[src/rtl/dma_copy_engine.sv]
// Single-channel word-copy DMA: CPU-programmed SRC/DST/LEN, then read/capture/write one word per 3 cycles.
// Master strobes are single-cycle and gated by BusGnt; ABORT stops cleanly at the next word boundary.
module dma_copy_engine (
  input  logic        clk,
  input  logic        reset,
  input  logic        CS_N,
  input  logic        RD_N,
  input  logic        WR_N,
  input  logic [11:0] Addr,
  input  logic [31:0] DataIn,
  output logic [31:0] DataOut,
  output logic        Intr,
  output logic        BusReq,
  input  logic        BusGnt,
  output logic [31:0] MAddr,
  output logic        MRead,
  output logic        MWrite,
  output logic [3:0]  MBe,
  output logic [31:0] MWData,
  input  logic [31:0] MRData
);

  typedef enum logic [2:0] {IDLE, REQ, RD, CAP, WR} state_t;

  state_t      state, state_nxt;
  logic [31:0] src, dst, data;
  logic [15:0] len;
  logic        done, ie, abort_pend;

  logic        busy, wr_en, ctrl_wr, start_wr, abort_wr, done_clr, abort_req;
  logic [1:0]  wr_sel;
  logic        rd_stb, wr_stb, word_done, go, done_set;
  logic        unused_addr;

  assign unused_addr = ^{Addr[11:4], Addr[1:0]};

  assign busy      = (state != IDLE);
  assign wr_en     = ~CS_N & ~WR_N;
  assign wr_sel    = Addr[3:2];
  assign ctrl_wr   = wr_en & (wr_sel == 2'd3);
  assign start_wr  = ctrl_wr & DataIn[0];
  assign done_clr  = ctrl_wr & DataIn[2];
  assign abort_wr  = ctrl_wr & DataIn[4];
  assign abort_req = abort_pend | abort_wr;

  always_comb begin
    state_nxt = state;
    rd_stb    = 1'b0;
    wr_stb    = 1'b0;
    word_done = 1'b0;
    go        = 1'b0;
    done_set  = 1'b0;
    case (state)
      IDLE: begin
        if (start_wr) begin
          if (len != 16'd0) begin
            state_nxt = REQ;
            go        = 1'b1;
          end else begin
            done_set = 1'b1;
          end
        end
      end
      REQ: begin
        if (abort_req)   state_nxt = IDLE;
        else if (BusGnt) state_nxt = RD;
      end
      RD: begin
        if (BusGnt) begin
          rd_stb    = 1'b1;
          state_nxt = CAP;
        end
      end
      CAP: state_nxt = WR;
      WR: begin
        if (BusGnt) begin
          wr_stb    = 1'b1;
          word_done = 1'b1;
          // Completion takes priority over a pending abort on the last word.
          if (len == 16'd1) begin
            state_nxt = IDLE;
            done_set  = 1'b1;
          end else if (abort_req) begin
            state_nxt = IDLE;
          end else begin
            state_nxt = RD;
          end
        end
      end
      default: state_nxt = IDLE;
    endcase
  end

  always_ff @(posedge clk) begin
    if (!reset) begin
      state      <= IDLE;
      src        <= 32'h0;
      dst        <= 32'h0;
      len        <= 16'h0;
      data       <= 32'h0;
      done       <= 1'b0;
      ie         <= 1'b0;
      abort_pend <= 1'b0;
    end else begin
      state <= state_nxt;
      if (word_done) begin
        src <= src + 32'd4;
        dst <= dst + 32'd4;
        len <= len - 16'd1;
      end else if (wr_en && !busy) begin
        case (wr_sel)
          2'd0:    src <= {DataIn[31:2], 2'b00};
          2'd1:    dst <= {DataIn[31:2], 2'b00};
          2'd2:    len <= DataIn[15:0];
          default: ;
        endcase
      end
      if (state == CAP) data <= MRData;
      if (ctrl_wr) ie <= DataIn[3];
      if (done_set)             done <= 1'b1;
      else if (go || done_clr)  done <= 1'b0;
      if (state_nxt == IDLE)        abort_pend <= 1'b0;
      else if (abort_wr && busy)    abort_pend <= 1'b1;
    end
  end

  always_comb begin
    DataOut = 32'h0;
    if (!CS_N && !RD_N) begin
      case (Addr[3:2])
        2'd0:    DataOut = src;
        2'd1:    DataOut = dst;
        2'd2:    DataOut = {16'h0, len};
        default: DataOut = {27'h0, 1'b0, ie, done, busy, 1'b0};
      endcase
    end
  end

  assign BusReq = busy;
  assign MRead  = rd_stb;
  assign MWrite = wr_stb;
  assign MBe    = (rd_stb | wr_stb) ? 4'hF : 4'h0;
  assign MAddr  = rd_stb ? src : (wr_stb ? dst : 32'h0);
  assign MWData = wr_stb ? data : 32'h0;
  assign Intr   = ~(done & ie);

endmodule

[config.mk]
export PLATFORM = ihp-sg13g2
export DESIGN_NAME = dma_copy_engine
export DESIGN_NICKNAME = d
export VERILOG_FILES = /design/src/rtl/dma_copy_engine.sv
export SDC_FILE = /design/constraint.sdc
export NUM_CORES = 1
export LEC_CHECK = 0
export ABC_AREA = 1
export BUFFER_PORTS_ARGS = -buffer_cell sg13g2_buf_2
export CORE_MARGIN = 25
export CORE_UTILIZATION = 50
export DETAILED_ROUTE_END_ITERATION = 16
export PLACE_DENSITY = 0.77
export SYNTH_ARGS = -nofsm -noshare
export SYNTH_HDL_FRONTEND = slang
export SYNTH_SLANG_ARGS = --single-unit
[constraint.sdc]
create_clock -name clk -period 6.3 [get_ports clk]
set_input_delay 1.26 -clock clk [delete_from_list [all_inputs] [get_ports clk]]
set_output_delay 1.26 -clock clk [all_outputs]
set_load 0.05 [all_outputs]
==> flow_metrics.env, run 1 <==
export IMPL_timing_final_hold_violations=0
export IMPL_powerDensity_mw_per_mm2=124
export IMPL_critPathTopFamily="buffers and inverters"
export IMPL_wl_per_cell_um=25.7
export IMPL_rows=43
export IMPL_end_kind="output port"
export IMPL_synth_sequential_area_ratio_pct=41.4
export IMPL_n_tap_cell=0
export IMPL_grt_pass1_wl_um=54600
export IMPL_crit_cells=10
export IMPL_path_common_cell="buf_1"
export IMPL_crit_chain="buf_2, inv_1, nor2_1, inv_1, buf_1, buf_1, buf_1, nor2b_1, a21o_1, buf_2"
export IMPL_postCtsSetupBuffers=0
export IMPL_ant_nets=0
export IMPL_clk_pin_slew_worst_paths_ns=0.02
export IMPL_worst_pin_slew_ns=0.376
export IMPL_finalWirelength_um=35500
export IMPL_postLayoutCellArea_sq_mm=0.0174
export IMPL_start_util_pct=50.7
export IMPL_design_die_area_sq_mm=0.0459
export IMPL_worst_ep_required_time_ns=5.04
export IMPL_relSlewSlack_pct=85.0
export IMPL_post_cts_resized=0
export IMPL_start_kind="input pin"
export IMPL_yosysWarnings=1
export IMPL_antenna_found_initial=0
export IMPL_violations="fanout limit"
export IMPL_layout_drive_gt1_share_pct=17.3
export IMPL_numCtsBuffers=49
export IMPL_first_pass_iters=4
export IMPL_drt_iter0_drc=532
export IMPL_pre_cts_slack_ns=2.29
export IMPL_fmax_ghz=0.248
export IMPL_clock_sinks=114
export IMPL_synth_area_top_cells="dfrbpq_1 (41%), a21oi_1 (8.5%), o21ai_1 (6.1%)"
export IMPL_drv_fanout=1
export IMPL_grt_ovfl_total=0
export IMPL_worstHoldPathType="reg2reg"
export IMPL_crit_slowest_cell="inv_1"
export IMPL_max_clock_path_buffers=3
export IMPL_holdPathStages=2
export IMPL_boundaryPins=186
export IMPL_postCtsHoldBufs=0
export IMPL_area_growth_pct=28.9
export IMPL_crit_buf_inv=7
export IMPL_netlist_instances=1038
export IMPL_cap_violations=0
export IMPL_clockRootBuffer="buf_8"
export IMPL_fin_nets=1452
export IMPL_core_area_sq_mm=0.0266
export IMPL_fin_crit_ns=4.04
export IMPL_ir_drop_uv=2130
export IMPL_vias=8020
export IMPL_critical_path_class="in2out"
export IMPL_grt_max_degree=17
export IMPL_status="complete, but fails checks"
export IMPL_yosysTopAreaCell="dfrbpq_1"
export IMPL_htree_levels=5
export IMPL_synthDistinctLibCells=33
export IMPL_reg2reg_depth=14
export IMPL_die_h_um=214
export IMPL_tritoncts="built"
export IMPL_synth_ff_latch_count=114
export IMPL_rsz0062_at_grt="no"
export IMPL_finalWeightedCongestion=0.579
export IMPL_synth_top_area_share_pct=41.4
export IMPL_avgViaCountPerCell=5.80
export IMPL_final_setup_worst_slack_ns=2.26
export IMPL_setup_violations=0
export IMPL_antenna_cells=0
export IMPL_power_leakage_nw=656
export IMPL_grt_pass1_vias=8026
export IMPL_cpPeakStageDelay_ns=0.23
export IMPL_path_max_fanout=7
export IMPL_finalMaxSlewViolations=0
export IMPL_cp_arrival_ns=2.78
export IMPL_drc=0
export IMPL_hpwl_um=28500
export IMPL_placed_cell_area_sq_mm=0.0158
export IMPL_dieWidth_um=214
export IMPL_syn_avg_cell_area_sq_um=13.0
export IMPL_clk_latency_ns=0.37
export IMPL_io_buffer_count=173
export IMPL_clock_skew_ns=0.00534
export IMPL_fin_crit_sh_pct=64.1
export IMPL_tns_ns=0
export IMPL_syn_area_sq_mm=0.0135
export IMPL_grt_usage_pct=10.3
registers in the layout (all words and copies together) (netlist names):
| signal | cells |
|---|---|
| done | 1 |
| src | 30 |
| dst | 30 |
| abort_pend | 1 |
| state | 3 |
| data | 32 |
| len | 16 |
| ie | 1 |
layout make-up:
cell class | instances | area (sq um)
Inverter | 129 | 702
Timing Repair Buffer | 262 | 2220
Fill cell | 1471 | 9230
Clock buffer | 49 | 1500
Multi-Input combinational cell | 698 | 6450
Sequential cell | 114 | 5580
Clock inverter | 14 | 76.2
Tie cell | 116 | 842
cell usage after synthesis:
master	instances
nand2b_2	1
buf_4	1
nor3_1	21
buf_8	2
and3_1	3
nand2_2	1
and2_1	3
a21oi_2	1
nor2_1	107
inv_1	129
xor2_1	2
a22oi_1	70
nor3_2	9
nor2b_2	1
nand2b_1	6
tielo	1
or2_1	2
a21oi_1	126
a221oi_1	23
nor4_1	4
tiehi	1
nand3b_1	5
o21ai_1	90
nor2b_1	55
nand3_1	43
dfrbpq_1	114
xnor2_1	8
a21o_1	5
nand2_1	93
buf_2	1
nand4_1	15
buf_1	91
nor2_2	4
cells in the final DEF, fill, tap and decap left out:
master / n
buf_2: 173
inv_1: 143
a21oi_1: 126
dfrbpq_1: 114
tiehi: 114
nor2_1: 107
nand2_1: 93
o21ai_1: 90
buf_1: 89
a22oi_1: 70
nor2b_1: 55
nand3_1: 43
buf_8: 33
a221oi_1: 23
nor3_1: 21
buf_16: 16
nand4_1: 15
nor3_2: 9
xnor2_1: 8
nand2b_1: 6
a21o_1: 5
nand3b_1: 5
nor4_1: 4
nor2_2: 4
and2_1: 3
and3_1: 3
or2_1: 2
xor2_1: 2
tielo: 2
nand2_2: 1
nor2b_2: 1
nand2b_2: 1
a21oi_2: 1
worst reg2reg max path, delay by kind of cell, from the launching register on:
family | cells | stage delay (ns)
and+or+nand+nor | 13 | 2.54
DFF | 1 | 0.27
AOI/OAI and AO/OA | 1 | 0.07
power breakdown:
| group | internal [mW] | switching (mW) |
|---|---|---|
| registers | 0.996 | 0.00890 |
| clock network | 0.758 | 0.296 |
| logic | 0.0313 | 0.0640 |
metal layers:
layer	vias to the layer above	track usage, %	wire length (um)
Metal4	7	0.309	1420
Metal5	-	0	59
Metal1	4150	-	-
Metal2	3624	25.0	17600
Metal3	239	16.8	16300
cells by family after synthesis:
logic type      synth area share [%]
simple gates                    23.5
buf+inv                         10.6
compound gates                  23.2
other cells                    0.108
xor+xnor                        1.08
flops                           41.4
path summary, 6_finish.rpt:
path	slack, ns	from	to
worst max-delay path	2.26	BusGnt	MAddr[17]
worst max register to register	3.29	src[2]$_SDFFE_PN0P_	src[31]$_SDFFE_PN0P_
worst min-delay path	0.31	ie$_SDFFE_PN0P_	ie$_SDFFE_PN0P_
worst min register to register	0.31	ie$_SDFFE_PN0P_	ie$_SDFFE_PN0P_
through the flow:
step                hold slack [ns]  cells  utilization (%)  power [mW]
floorplan                     0.276   1152                -        1.07
global placement              0.305   1319             59.4        1.10
detailed placement            0.306   1319             59.4        1.10
CTS                           0.313   1382             65.3        2.16
global route                  0.337   1382             65.3        2.22
finish                        0.313   1382             65.3        2.15
(Power assumes the default switching activity.)
==> run 2, diff against run 1 <==
--- a/config.mk
+++ b/config.mk
@@ -5,12 +5,12 @@
 export SDC_FILE = /design/constraint.sdc
 export NUM_CORES = 1
 export LEC_CHECK = 0
-export ABC_AREA = 1
+export ABC_AREA = 0
 export BUFFER_PORTS_ARGS = -buffer_cell sg13g2_buf_2
 export CORE_MARGIN = 25
 export CORE_UTILIZATION = 50
 export DETAILED_ROUTE_END_ITERATION = 16
-export PLACE_DENSITY = 0.77
+export PLACE_DENSITY = 0.79
 export SYNTH_ARGS = -nofsm -noshare
 export SYNTH_HDL_FRONTEND = slang
 export SYNTH_SLANG_ARGS = --single-unit
==> constraint.sdc (replaced) <==
create_clock -name clk -period 3.6 [get_ports clk]
set_input_delay 0.72 -clock clk [delete_from_list [all_inputs] [get_ports clk]]
set_output_delay 0.72 -clock clk [all_outputs]
set_load 0.05 [all_outputs]
==> flow_metrics.env, run 2 <==
export IMPL_status="complete, but fails checks"
export IMPL_violations="fanout limit"
export IMPL_clockRootBuffer="buf_8"
export IMPL_max_clock_path_buffers=3
export IMPL_grt_ovfl_total=0
export IMPL_critical_path_class="in2out"
export IMPL_design_die_area_sq_mm=0.0499
export IMPL_final_common_cell="buf_2"
export IMPL_end_kind="output port"
export IMPL_synth_sequential_area_ratio_pct=37.2
export IMPL_holdPathStages=2
export IMPL_relSlewSlack_pct=77.7
export IMPL_finalMaxSlewViolations=0
export IMPL_cap_violations=0
export IMPL_instances_no_fill=1401
export IMPL_core_area_sq_mm=0.0294
export IMPL_tns_ns=0
export IMPL_grt_pass1_vias=8413
export IMPL_finalWeightedCongestion=0.554
export IMPL_finalWirelength_um=39200
export IMPL_regArea_sq_mm=0.00558
export IMPL_cp_arrival_ns=2.10
export IMPL_synth_ff_type="dfrbpq_1"
export IMPL_dieWidth_um=223
export IMPL_syn_area_sq_mm=0.0150
export IMPL_top_regs="data x32, dst x30, src x30"
export IMPL_vias=8723
export IMPL_syn_avg_cell_area_sq_um=13.7
export IMPL_hold_slack_ns=0.298
export IMPL_rows=45
export IMPL_grt_pass1_wl_um=59400
export IMPL_n_fill_cell=1586
export IMPL_top_register="data"
export IMPL_drt_iter0_drc=661
export IMPL_postCtsSetupBuffers=0
export IMPL_synth_area_top_cells="dfrbpq_1 (37%), a21oi_1 (7.1%), nand3_1 (5.3%)"
export IMPL_multi_input_area_sq_mm=0.00768
export IMPL_yosysMostFrequentCell="a21oi_1"
export IMPL_drv_fanout=1
export IMPL_worstHoldPathType="reg2reg"
export IMPL_clock_sinks=114
export IMPL_fin_crit_sh_pct=78.4
export IMPL_tritoncts="built"
export IMPL_largest_reg_flops=32
export IMPL_numCtsBuffers=49
export IMPL_synthTopCellsByCount="a21oi_1 (118), dfrbpq_1 (114), nor2_1 (95), buf_1 (91), nand2_1 (90)"
export IMPL_timing_final_hold_violations=0
export IMPL_hpwl_um=30700
export IMPL_clock_skew_ns=0.00505
export IMPL_clk_pin_slew_worst_paths_ns=0.02
export IMPL_grt_usage_pct=10.2
export IMPL_place_inst=1338
export IMPL_postLayoutCellArea_sq_mm=0.0183
export IMPL_die_h_um=223
export IMPL_antenna_cells=0
export IMPL_io_buffer_count=173
export IMPL_ant_nets=0
export IMPL_reg2reg_depth=9
export IMPL_htree_levels=5
export IMPL_fin_crit_ns=2.82
export IMPL_powerDensity_mw_per_mm2=207
export IMPL_post_cts_resized=0
export IMPL_path_max_fanout=8
export IMPL_rsz0062_at_grt="no"
export IMPL_start_util_pct=51.1
export IMPL_fmax_ghz=0.355
export IMPL_grt_max_degree=17
export IMPL_power_leakage_nw=790
export IMPL_postCtsHoldBufs=0
export IMPL_yosysTopAreaCell="dfrbpq_1"
export IMPL_crit_slowest_cell="nand2_1"
export IMPL_drc=0
export IMPL_boundaryPins=186
export IMPL_area_growth_pct=22.1
export IMPL_cpPeakStageDelay_ns=0.20
export IMPL_layout_common_cells="buf_2 (175), a21oi_1 (118), dfrbpq_1 (114), tiehi (114), buf_1 (105)"
export IMPL_yosysWarnings=1
export IMPL_placed_cell_area_sq_mm=0.0167
export IMPL_synth_top_area_share_pct=37.2
export IMPL_ir_drop_uv=5610
export IMPL_path_common_cell="buf_1"
export IMPL_synth_ff_latch_count=114
export IMPL_wl_per_cell_um=28.0
export IMPL_layout_drive_gt1_share_pct=17.3
export IMPL_crit_chain="buf_2, and2_1, nand2_1, inv_2, buf_1, buf_1, buf_1, and2_1, buf_2"
export IMPL_antenna_found_initial=0
export IMPL_start_kind="input pin"
export IMPL_setup_violations=0
export IMPL_netlist_instances=1094
export IMPL_first_pass_iters=7
export IMPL_fin_nets=1471
export IMPL_clk_latency_ns=0.37
export IMPL_worst_ep_required_time_ns=2.88
export IMPL_n_tap_cell=0
export IMPL_avgViaCountPerCell=6.23
export IMPL_synthDistinctLibCells=38
export IMPL_worst_pin_slew_ns=0.560
[run 2: worst paths after layout]
kind | start | to | slack (ns)
worst min register to register | data[25]$_SDFFE_PN0P_ | data[25]$_SDFFE_PN0P_ | 0.30
worst min-delay path | data[25]$_SDFFE_PN0P_ | data[25]$_SDFFE_PN0P_ | 0.30
worst max register to register | state[1]$_SDFF_PN0_ | src[25]$_SDFFE_PN0P_ | 1.47
worst max-delay path | BusGnt | MWData[22] | 0.78
[run 2: per-layer routing]
| layer | vias to the layer above | routed length, um | track usage, % |
|---|---|---|---|
| Metal1 | 4376 | - | - |
| Metal2 | 3906 | 18700 | 24.6 |
| Metal3 | 436 | 17800 | 16.4 |
| Metal4 | 5 | 2670 | 0.595 |
| Metal5 | - | 8 | 0 |
[run 2: stage by stage]
stage               setup WS [ns]  util (%)  power [mW]
global route                0.653      62.4        3.89
CTS                         0.783      62.4        3.80
floorplan                    1.10         -        1.88
finish                      0.779      62.4        3.79
detailed placement          0.787      57.0        1.94
global placement            0.821      57.0        1.94
[run 2: layout make-up]
cell class	instances	share of cell area (%)
inverters	53	1.58
flip-flops and latches	114	30.5
multi-input cells	775	41.9
repair buffers	280	12.8
clock buffers	49	8.21
tie cells	116	4.59
clock inverters	14	0.416
[run 2: worst max-delay path, delay by kind of cell]
family,cells,cell delay (ns)
buffers and inverters,6,0.93
AND/OR/NAND/NOR,3,0.46
[run 2: cells by family after synthesis]
| group | Yosys count | synth area share [%] |
|---|---|---|
| DFF | 114 | 37.2 |
| other | 2 | 0.0967 |
| and+or+nand+nor | 496 | 30.1 |
| muxes | 41 | 5.23 |
| xor gates and xnor gates | 1 | 0.0967 |
| AOI/OAI and AO/OA | 237 | 15.7 |
| buffers and inverters | 203 | 11.6 |
[run 2: power breakdown]
group	total, mW	switching (mW)	internal (mW)
Clock	1.86	0.535	1.33
Combinational	0.169	0.109	0.0604
Sequential	1.76	0.0202	1.74
Total	3.79	0.664	3.13
